$ cat src/rtl/vx_gbar_arbiter_pkg.sv
// -----------------------------------------------------------------------------
// vx_gbar_arbiter_pkg
// Shared definitions for the cluster global-barrier controller.
//   - GBAR_DEF_*     : default cluster geometry
//   - gbar_w()       : id/index width helper, never narrower than 1 bit
//   - gbar_req_t     : per-core barrier request payload (default geometry)
//   - gbar_rsp_t     : broadcast release payload (default geometry)
// -----------------------------------------------------------------------------
package vx_gbar_arbiter_pkg;

    // Width of an index into n items; a 1-entry space still needs a 1-bit field.
    function automatic int gbar_w(input int n);
        return (n > 1) ? $clog2(n) : 1;
    endfunction

    localparam int GBAR_DEF_NUM_CORES    = 4;
    localparam int GBAR_DEF_NUM_BARRIERS = 8;
    localparam int GBAR_DEF_PERF_BITS    = 44;
    localparam int GBAR_NB_WIDTH         = gbar_w(GBAR_DEF_NUM_BARRIERS);
    localparam int GBAR_NC_WIDTH         = gbar_w(GBAR_DEF_NUM_CORES);

    typedef struct packed {
        logic [GBAR_NB_WIDTH-1:0] id;
        logic [GBAR_NC_WIDTH-1:0] size_m1;
    } gbar_req_t;

    typedef struct packed {
        logic [GBAR_NB_WIDTH-1:0] id;
    } gbar_rsp_t;

endpackage

$ cat src/rtl/vx_gbar_rr_arb.sv
// -----------------------------------------------------------------------------
// vx_gbar_rr_arb
// N-way round-robin arbiter, reusable for any cluster-shared resource.
// Ports:
//   clk, reset      : clock, asynchronous active-high reset
//   i_valid[N]      : requester valid vector
//   i_fire          : advance the pointer past the current grant
//   o_grant[N]      : one-hot grant (all zero when nothing is valid)
//   o_grant_idx     : index of the granted requester
//   o_grant_valid   : some requester is granted this cycle
// The search starts at the pointer and wraps; after a fire the pointer moves
// to the slot just past the winner, so every requester waits at most N-1
// grants.
// -----------------------------------------------------------------------------
module vx_gbar_rr_arb
    import vx_gbar_arbiter_pkg::*;
#(
    parameter int N  = 4,
    parameter int IW = gbar_w(N)
) (
    input  logic          clk,
    input  logic          reset,
    input  logic [N-1:0]  i_valid,
    input  logic          i_fire,
    output logic [N-1:0]  o_grant,
    output logic [IW-1:0] o_grant_idx,
    output logic          o_grant_valid
);

    logic [IW-1:0] r_ptr;

    always_comb begin
        int w_idx;
        w_idx         = 0;
        o_grant       = '0;
        o_grant_idx   = '0;
        o_grant_valid = 1'b0;
        for (int k = 0; k < N; k++) begin
            w_idx = int'(r_ptr) + k;
            if (w_idx >= N) w_idx = w_idx - N;
            if (!o_grant_valid && i_valid[w_idx]) begin
                o_grant_valid = 1'b1;
                o_grant_idx   = IW'(w_idx);
            end
        end
        if (o_grant_valid) o_grant[o_grant_idx] = 1'b1;
    end

    always_ff @(posedge clk or posedge reset) begin
        if (reset) begin
            r_ptr <= '0;
        end else if (i_fire) begin
            r_ptr <= (o_grant_idx == IW'(N - 1)) ? '0 : o_grant_idx + 1'b1;
        end
    end

endmodule

$ cat src/rtl/vx_gbar_arbiter.sv
// -----------------------------------------------------------------------------
// vx_gbar_arbiter
// Cluster-level global barrier controller shared by all cores.
// Ports:
//   clk, reset          : clock, asynchronous active-high reset
//   req_valid[C]        : per-core barrier request valid
//   req_id[C*NB]        : per-core barrier id (core c at [c*NB +: NB])
//   req_size_m1[C*NC]   : per-core participating core count minus one
//   req_ready[C]        : per-core grant, at most one high per cycle
//   rsp_valid, rsp_id   : one-cycle release pulse broadcast to all cores
//   err_dup             : sticky, a core re-arrived at a barrier it already held
//   perf_releases,
//   perf_stall_cycles   : only when GBAR_PERF_EN is defined; wrapping counters
//                         of release pulses and of cycles with >1 requester
// Optional feature macro: GBAR_PERF_EN
// One request is accepted per cycle. Each barrier keeps a core-arrival mask;
// the arrival that brings the population up to size_m1+1 clears the mask and
// triggers the release on the following cycle. Only the completing request's
// size is looked at.
// -----------------------------------------------------------------------------
module vx_gbar_arbiter
    import vx_gbar_arbiter_pkg::*;
#(
    parameter int NUM_CORES     = GBAR_DEF_NUM_CORES,
    parameter int NUM_BARRIERS  = GBAR_DEF_NUM_BARRIERS,
    parameter int NB_WIDTH      = gbar_w(NUM_BARRIERS),
    parameter int NC_WIDTH      = gbar_w(NUM_CORES),
    parameter int PERF_CTR_BITS = GBAR_DEF_PERF_BITS
) (
    input  logic                          clk,
    input  logic                          reset,
    input  logic [NUM_CORES-1:0]          req_valid,
    input  logic [NUM_CORES*NB_WIDTH-1:0] req_id,
    input  logic [NUM_CORES*NC_WIDTH-1:0] req_size_m1,
    output logic [NUM_CORES-1:0]          req_ready,
    output logic                          rsp_valid,
    output logic [NB_WIDTH-1:0]           rsp_id,
    output logic                          err_dup
`ifdef GBAR_PERF_EN
    ,
    output logic [PERF_CTR_BITS-1:0]      perf_releases,
    output logic [PERF_CTR_BITS-1:0]      perf_stall_cycles
`endif
);

    localparam int CNT_W = $clog2(NUM_CORES + 1);
    // Comparison width covers both the arrival count and size_m1+1 without
    // overflow (size_m1+1 can reach 2**NC_WIDTH).
    localparam int CMP_W = ((CNT_W > NC_WIDTH) ? CNT_W : NC_WIDTH) + 1;

    typedef struct packed {
        logic [NB_WIDTH-1:0] id;
        logic [NC_WIDTH-1:0] size_m1;
    } req_t;

    // ---------------------------------------------------------------- unpack
    req_t w_req [NUM_CORES];

    for (genvar c = 0; c < NUM_CORES; c++) begin : g_unpack
        assign w_req[c].id      = req_id[c*NB_WIDTH +: NB_WIDTH];
        assign w_req[c].size_m1 = req_size_m1[c*NC_WIDTH +: NC_WIDTH];
    end

    // ------------------------------------------------------------ arbitration
    logic [NUM_CORES-1:0] w_grant;
    logic [NC_WIDTH-1:0]  w_gidx;
    logic                 w_gvalid;
    logic                 w_fire;

    vx_gbar_rr_arb #(
        .N  (NUM_CORES),
        .IW (NC_WIDTH)
    ) u_rr_arb (
        .clk           (clk),
        .reset         (reset),
        .i_valid       (req_valid),
        .i_fire        (w_fire),
        .o_grant       (w_grant),
        .o_grant_idx   (w_gidx),
        .o_grant_valid (w_gvalid)
    );

    // The grant is only ever raised on a valid requester, so a granted
    // request always fires; there is no second handshake to wait on.
    assign req_ready = w_grant;
    assign w_fire    = w_gvalid;

    // -------------------------------------------------------- arrival tracking
    logic [NUM_CORES-1:0] r_mask [NUM_BARRIERS];
    req_t                 w_sel;
    logic [NUM_CORES-1:0] w_cur;
    logic [NUM_CORES-1:0] w_new;
    logic [CNT_W-1:0]     w_cnt;
    logic                 w_dup;
    logic                 w_done;

    assign w_sel = w_req[w_gidx];
    assign w_cur = r_mask[w_sel.id];
    assign w_new = w_cur | w_grant;
    assign w_dup = |(w_cur & w_grant);

    always_comb begin
        w_cnt = '0;
        for (int c = 0; c < NUM_CORES; c++) begin
            w_cnt = w_cnt + CNT_W'(w_new[c]);
        end
    end

    assign w_done = (CMP_W'(w_cnt) >= (CMP_W'(w_sel.size_m1) + CMP_W'(1)));

    // A duplicate arrival leaves the mask alone but can still complete the
    // barrier if the other cores have already filled it.
    always_ff @(posedge clk or posedge reset) begin
        if (reset) begin
            for (int b = 0; b < NUM_BARRIERS; b++) r_mask[b] <= '0;
        end else if (w_fire) begin
            if (w_done)
                r_mask[w_sel.id] <= '0;
            else if (!w_dup)
                r_mask[w_sel.id] <= w_new;
        end
    end

    // -------------------------------------------------------------- response
    logic                r_rsp_valid;
    logic [NB_WIDTH-1:0] r_rsp_id;
    logic                r_err_dup;

    always_ff @(posedge clk or posedge reset) begin
        if (reset) begin
            r_rsp_valid <= 1'b0;
            r_rsp_id    <= '0;
            r_err_dup   <= 1'b0;
        end else begin
            r_rsp_valid <= w_fire && w_done;
            if (w_fire && w_done) r_rsp_id <= w_sel.id;
            if (w_fire && w_dup)  r_err_dup <= 1'b1;
        end
    end

    assign rsp_valid = r_rsp_valid;
    assign rsp_id    = r_rsp_id;
    assign err_dup   = r_err_dup;

`ifdef GBAR_PERF_EN
    // ---------------------------------------------------------- perf counters
    logic [PERF_CTR_BITS-1:0] r_perf_rel;
    logic [PERF_CTR_BITS-1:0] r_perf_stall;
    logic [CNT_W-1:0]         w_nreq;

    always_comb begin
        w_nreq = '0;
        for (int c = 0; c < NUM_CORES; c++) begin
            w_nreq = w_nreq + CNT_W'(req_valid[c]);
        end
    end

    always_ff @(posedge clk or posedge reset) begin
        if (reset) begin
            r_perf_rel   <= '0;
            r_perf_stall <= '0;
        end else begin
            if (r_rsp_valid)           r_perf_rel   <= r_perf_rel + 1'b1;
            if (w_nreq > CNT_W'(1))    r_perf_stall <= r_perf_stall + 1'b1;
        end
    end

    assign perf_releases     = r_perf_rel;
    assign perf_stall_cycles = r_perf_stall;
`endif

endmodule

$ cat config.mk
export PLATFORM = ihp-sg13g2
export DESIGN_NAME = vx_gbar_arbiter
export DESIGN_NICKNAME = d
export VERILOG_FILES = /design/src/rtl/vx_gbar_arbiter_pkg.sv /design/src/rtl/vx_gbar_rr_arb.sv /design/src/rtl/vx_gbar_arbiter.sv
export SDC_FILE = /design/constraint.sdc
export NUM_CORES = 1
export LEC_CHECK = 0
export BUFFER_PORTS_ARGS = -buffer_cell sg13g2_buf_4
export CORE_ASPECT_RATIO = 0.9
export CORE_MARGIN = 18
export CORE_UTILIZATION = 48
export CTS_BUF_LIST = sg13g2_buf_4 sg13g2_buf_8 sg13g2_buf_16
export DETAILED_ROUTE_END_ITERATION = 7
export PLACE_DENSITY = 0.71
export SETUP_SLACK_MARGIN = 0.1
export SLEW_MARGIN = 10
export SYNTH_ARGS = -nofsm -noshare
export SYNTH_HDL_FRONTEND = slang
export SYNTH_SLANG_ARGS = --single-unit
$ cat constraint.sdc
create_clock -name clk -period 2.2 [get_ports clk]
set_input_delay 0.22 -clock clk [delete_from_list [all_inputs] [get_ports clk]]
set_output_delay 0.22 -clock clk [all_outputs]
set_load 0.03 [all_outputs]
==> results by group <==
Outcome
  • Status: finished, violations left
  • Failing checks: negative setup slack

Floorplanning
  • Number of top-level pins: 35
  • Number of cell rows: 25
  • Die width: 146 µm
  • Die H: 135 µm
  • Initial Util: 50.4%
  • # Taps: 0
  • CORE AREA: 10300 µm²
  • Die Area: 19600 µm²

Setup path
  • Buf+Inv Stages, Crit Path: 7
  • Critical Path Start Type: flop
  • Crit end category: flop
  • Worst reg2reg path depth: 18
  • Max incr delay on CP: 0.32 ns
  • Kind of critical path: flop to flop
  • WP depth: 18
  • R2R setup slack: -0.35 ns
  • Worst Path Required: 2.30 ns
  • Worst path cell trace: buf_8 > buf_1 > inv_1 > o21ai_1 > nand2b_1 > mux4_1 > buf_2 > mux2_1 > a221oi_1 > and2_2 > and3_1 > a221oi_1 > a221oi_1 > buf_4 > buf_2 > buf_2 > nand4_1 > o21ai_1
  • Critical path peak fanout: 6
  • CP max-delay cell: mux4_1
  • Arrival @ worst endpoint: 2.65 ns
  • CP delay by family, top: buffers and inverters

Clocking
  • Hold Buf Count CTS: 0
  • Worst-path clk slew: 0.04 ns
  • Clock Root Buffer: buf_4
  • Insertion delay to the later sink of the worst-skew pair: 0.23 ns
  • Clk sink count: 39
  • CTS tree: done
  • H-tree lvl count: 3
  • Clock buffer depth: 2
  • Inserted Clock Buffers: 9

Yosys
  • Flop and latch count out of synthesis: 39
  • Library cells used by synthesis: 31
  • Register area share after synthesis: 36.8%
  • Synthesized net count: 364
  • Post-Synthesis Cells: 338
  • Syn avg cell area: 15.3 µm²
  • Synth Warn #: 1
  • Mapped Area: 5190 µm²

Timing
  • Final period util: 116%
  • Max Fclk: 0.393 GHz
  • Count of final setup violators: 37
  • RSZ-0062 raised after global routing: true
  • Worst-margin pin slew: 0.226 ns
  • Tmin final: 2.55 ns
  • Max-slew headroom: 91.0%
  • Final Max Tran Viols: 0
  • Clk_skew: 0.00725 ns
  • Fin Hold WS: 0.293 ns
  • Hold Fails Final Rpt: 0
  • Final worst slack: -0.346 ns
  • Max-fanout violation count: 0

Routing
  • Metal2 WL: 5750 µm
  • Metal4 WL: 407 µm
  • ANT nets after route: 0
  • Vias post-DR: 2823
  • DRC viols: 0
  • DR pass1 iterations: 4
  • Drt total wl: 11500 µm
  • DR WL Metal3: 5330 µm
  • Wirelength per Cell: 24.1 µm
  • DR iter-0 viols: 138
  • Vias/cell: 5.92
  • Top sig layer: Metal4

Global route
  • Global-route wire length before repair: 18700 µm
  • GRT Resource Usage Total: 8.38%
  • Vias in the first global route: 2912
  • Grt ovf: 0
  • Initial antenna violation count: 0
  • Largest net degree at the start of global routing: 9

Pwr
  • Sequential Power Share: 31.3%
  • Max IR drop VDD: 12.2 mV
  • Power per Cell Area: 702 nW/µm²
  • Int Pwr: 3.02 mW
  • Sw Share: 35.3%
  • Clock share of power: 6.6%
  • Leakage: 270 nW
  • Comb power frac: 62.1%
  • P_sw: 1.65 mW

Finish
  • Fillcell total: 538
  • Nets: 504
  • Fraction of layout cells with a size suffix above 1: 20.8%
  • Most frequent cells in the layout: buf_1 (77), inv_1 (57), buf_4 (54), nand2_1 (39)
  • Layout Area Growth over Synthesis: 28.0%
  • Antenna diodes: 0
  • Final Util: 64.5%
  • Final Instance Count excl. Fillers: 477
  • Design area: 6640 µm²
  • Most common cell after layout, fill and taps aside: buf_1

Min path
  • Hold Path Stages: 1
  • Hold WC Path Type: flop to flop

Place
  • DP Area: 6200 µm²
  • Port Buffers: 34
  • # placed instances: 448
  • Hpwl dp: 9190 µm
  • GP Congestion: 0.509

Run
  • Max Cap Viol: 0
-- worst register-to-register path: cells and delay by family, from the launching register on --
family          cells  stage delay [ns]
buf+inv             7             0.65
compound gates      5             0.53
flops               1             0.20
mux                 2             0.49
simple gates        4             0.56
-- sequential cells by signal, summed over array words and instances (netlist names) --
name and cells:
err_dup 1, u_rr_arb.r_ptr 2, r_mask 32, rsp_valid 1, rsp_id 3
-- power by group through the flow --
stage	logic, mW	registers (mW)	clock network [mW]
2_1_floorplan	1.90	1.46	0
3_3_place_gp	2.43	1.47	0
3_5_place_dp	2.48	1.47	0
4_1_cts	2.72	1.46	0.317
5_1_grt	3.12	1.48	0.338
6_report	2.90	1.46	0.308
-- layout make-up --
type | count | area [µm²] | share of cell area [%]
multi-input cells | 226 | 2710 | 40.8
flip-flops and latches | 39 | 1910 | 28.8
repair buffers | 146 | 1570 | 23.7
inverters | 56 | 305 | 4.59
clock buffers | 9 | 131 | 1.97
clock inverters | 1 | 5.44 | 0.0820
-- path summary, 6_finish.rpt --
path                                    from          to
setup / recovery           u_rr_arb.r_ptr[1]  r_mask[21]
hold / removal                       err_dup     err_dup
setup reg to reg           u_rr_arb.r_ptr[1]  r_mask[21]
hold reg to reg                      err_dup     err_dup
max in group asynchronous              reset  r_mask[10]
min in group asynchronous              reset  r_mask[19]
-- logic make-up after synthesis --
kind of cell | count (synthesis) | share of synthesized area (%)
and+or+nand+nor | 132 | 22.3
buffers and inverters | 73 | 12.0
AOI/OAI and AO/OA | 64 | 12.6
DFF | 39 | 36.8
muxes | 30 | 16.3
-- cell usage after synthesis (all sizes together) --
| library cell | number | area share (%) |
|---|---|---|
| or2 | 10 | 1.7 |
| a21oi | 14 | 2.9 |
| dfrbpq | 39 | 37 |
| nor3 | 23 | 4.0 |
| a221oi | 7 | 2.0 |
| nand3 | 10 | 1.7 |
| and3 | 3 | 0.73 |
| nor2 | 19 | 2.8 |
| and4 | 1 | 0.28 |
| o21ai | 38 | 6.6 |
| a22oi | 2 | 0.42 |
| nor4 | 5 | 1.3 |
| nand2b | 4 | 0.70 |
| mux2 | 15 | 5.2 |
| mux4 | 15 | 11 |
| nand2 | 41 | 5.7 |
| inv | 56 | 5.9 |
| buf | 17 | 6.1 |
| nor2b | 4 | 0.77 |
| nand4 | 9 | 1.9 |
| and2 | 2 | 0.35 |
| or3 | 1 | 0.24 |
| a21o | 3 | 0.73 |
-- metrics by stage --
step	total power, mW	setup TNS (ns)	setup slack (ns)
after floorplan	3.35	-2.59	-0.0834
after CTS	4.50	-11.91	-0.358
after global routing	4.95	-18.47	-0.537
after detailed placement	3.95	-17.04	-0.533
final	4.66	-11.44	-0.346
after global placement	3.90	-14.87	-0.455
-- metal layers --
| layer | vias up | global-route usage, % |
|---|---|---|
| Metal1 | 1492 | - |
| Metal2 | 1257 | 21.0 |
| Metal3 | 74 | 13.5 |
| Metal4 | 0 | 0 |
| Metal5 | - | 0 |
-- repair_timing --
| item | CTS | global route |
|---|---|---|
| setup endpoints to repair | 37 | 37 |
| setup buffers | 13 | 6 |
| resized for setup | 18 | 10 |
| pin swaps | 8 | 12 |
| cloned | 0 | 0 |
Power figures use the tool's default switching activity.
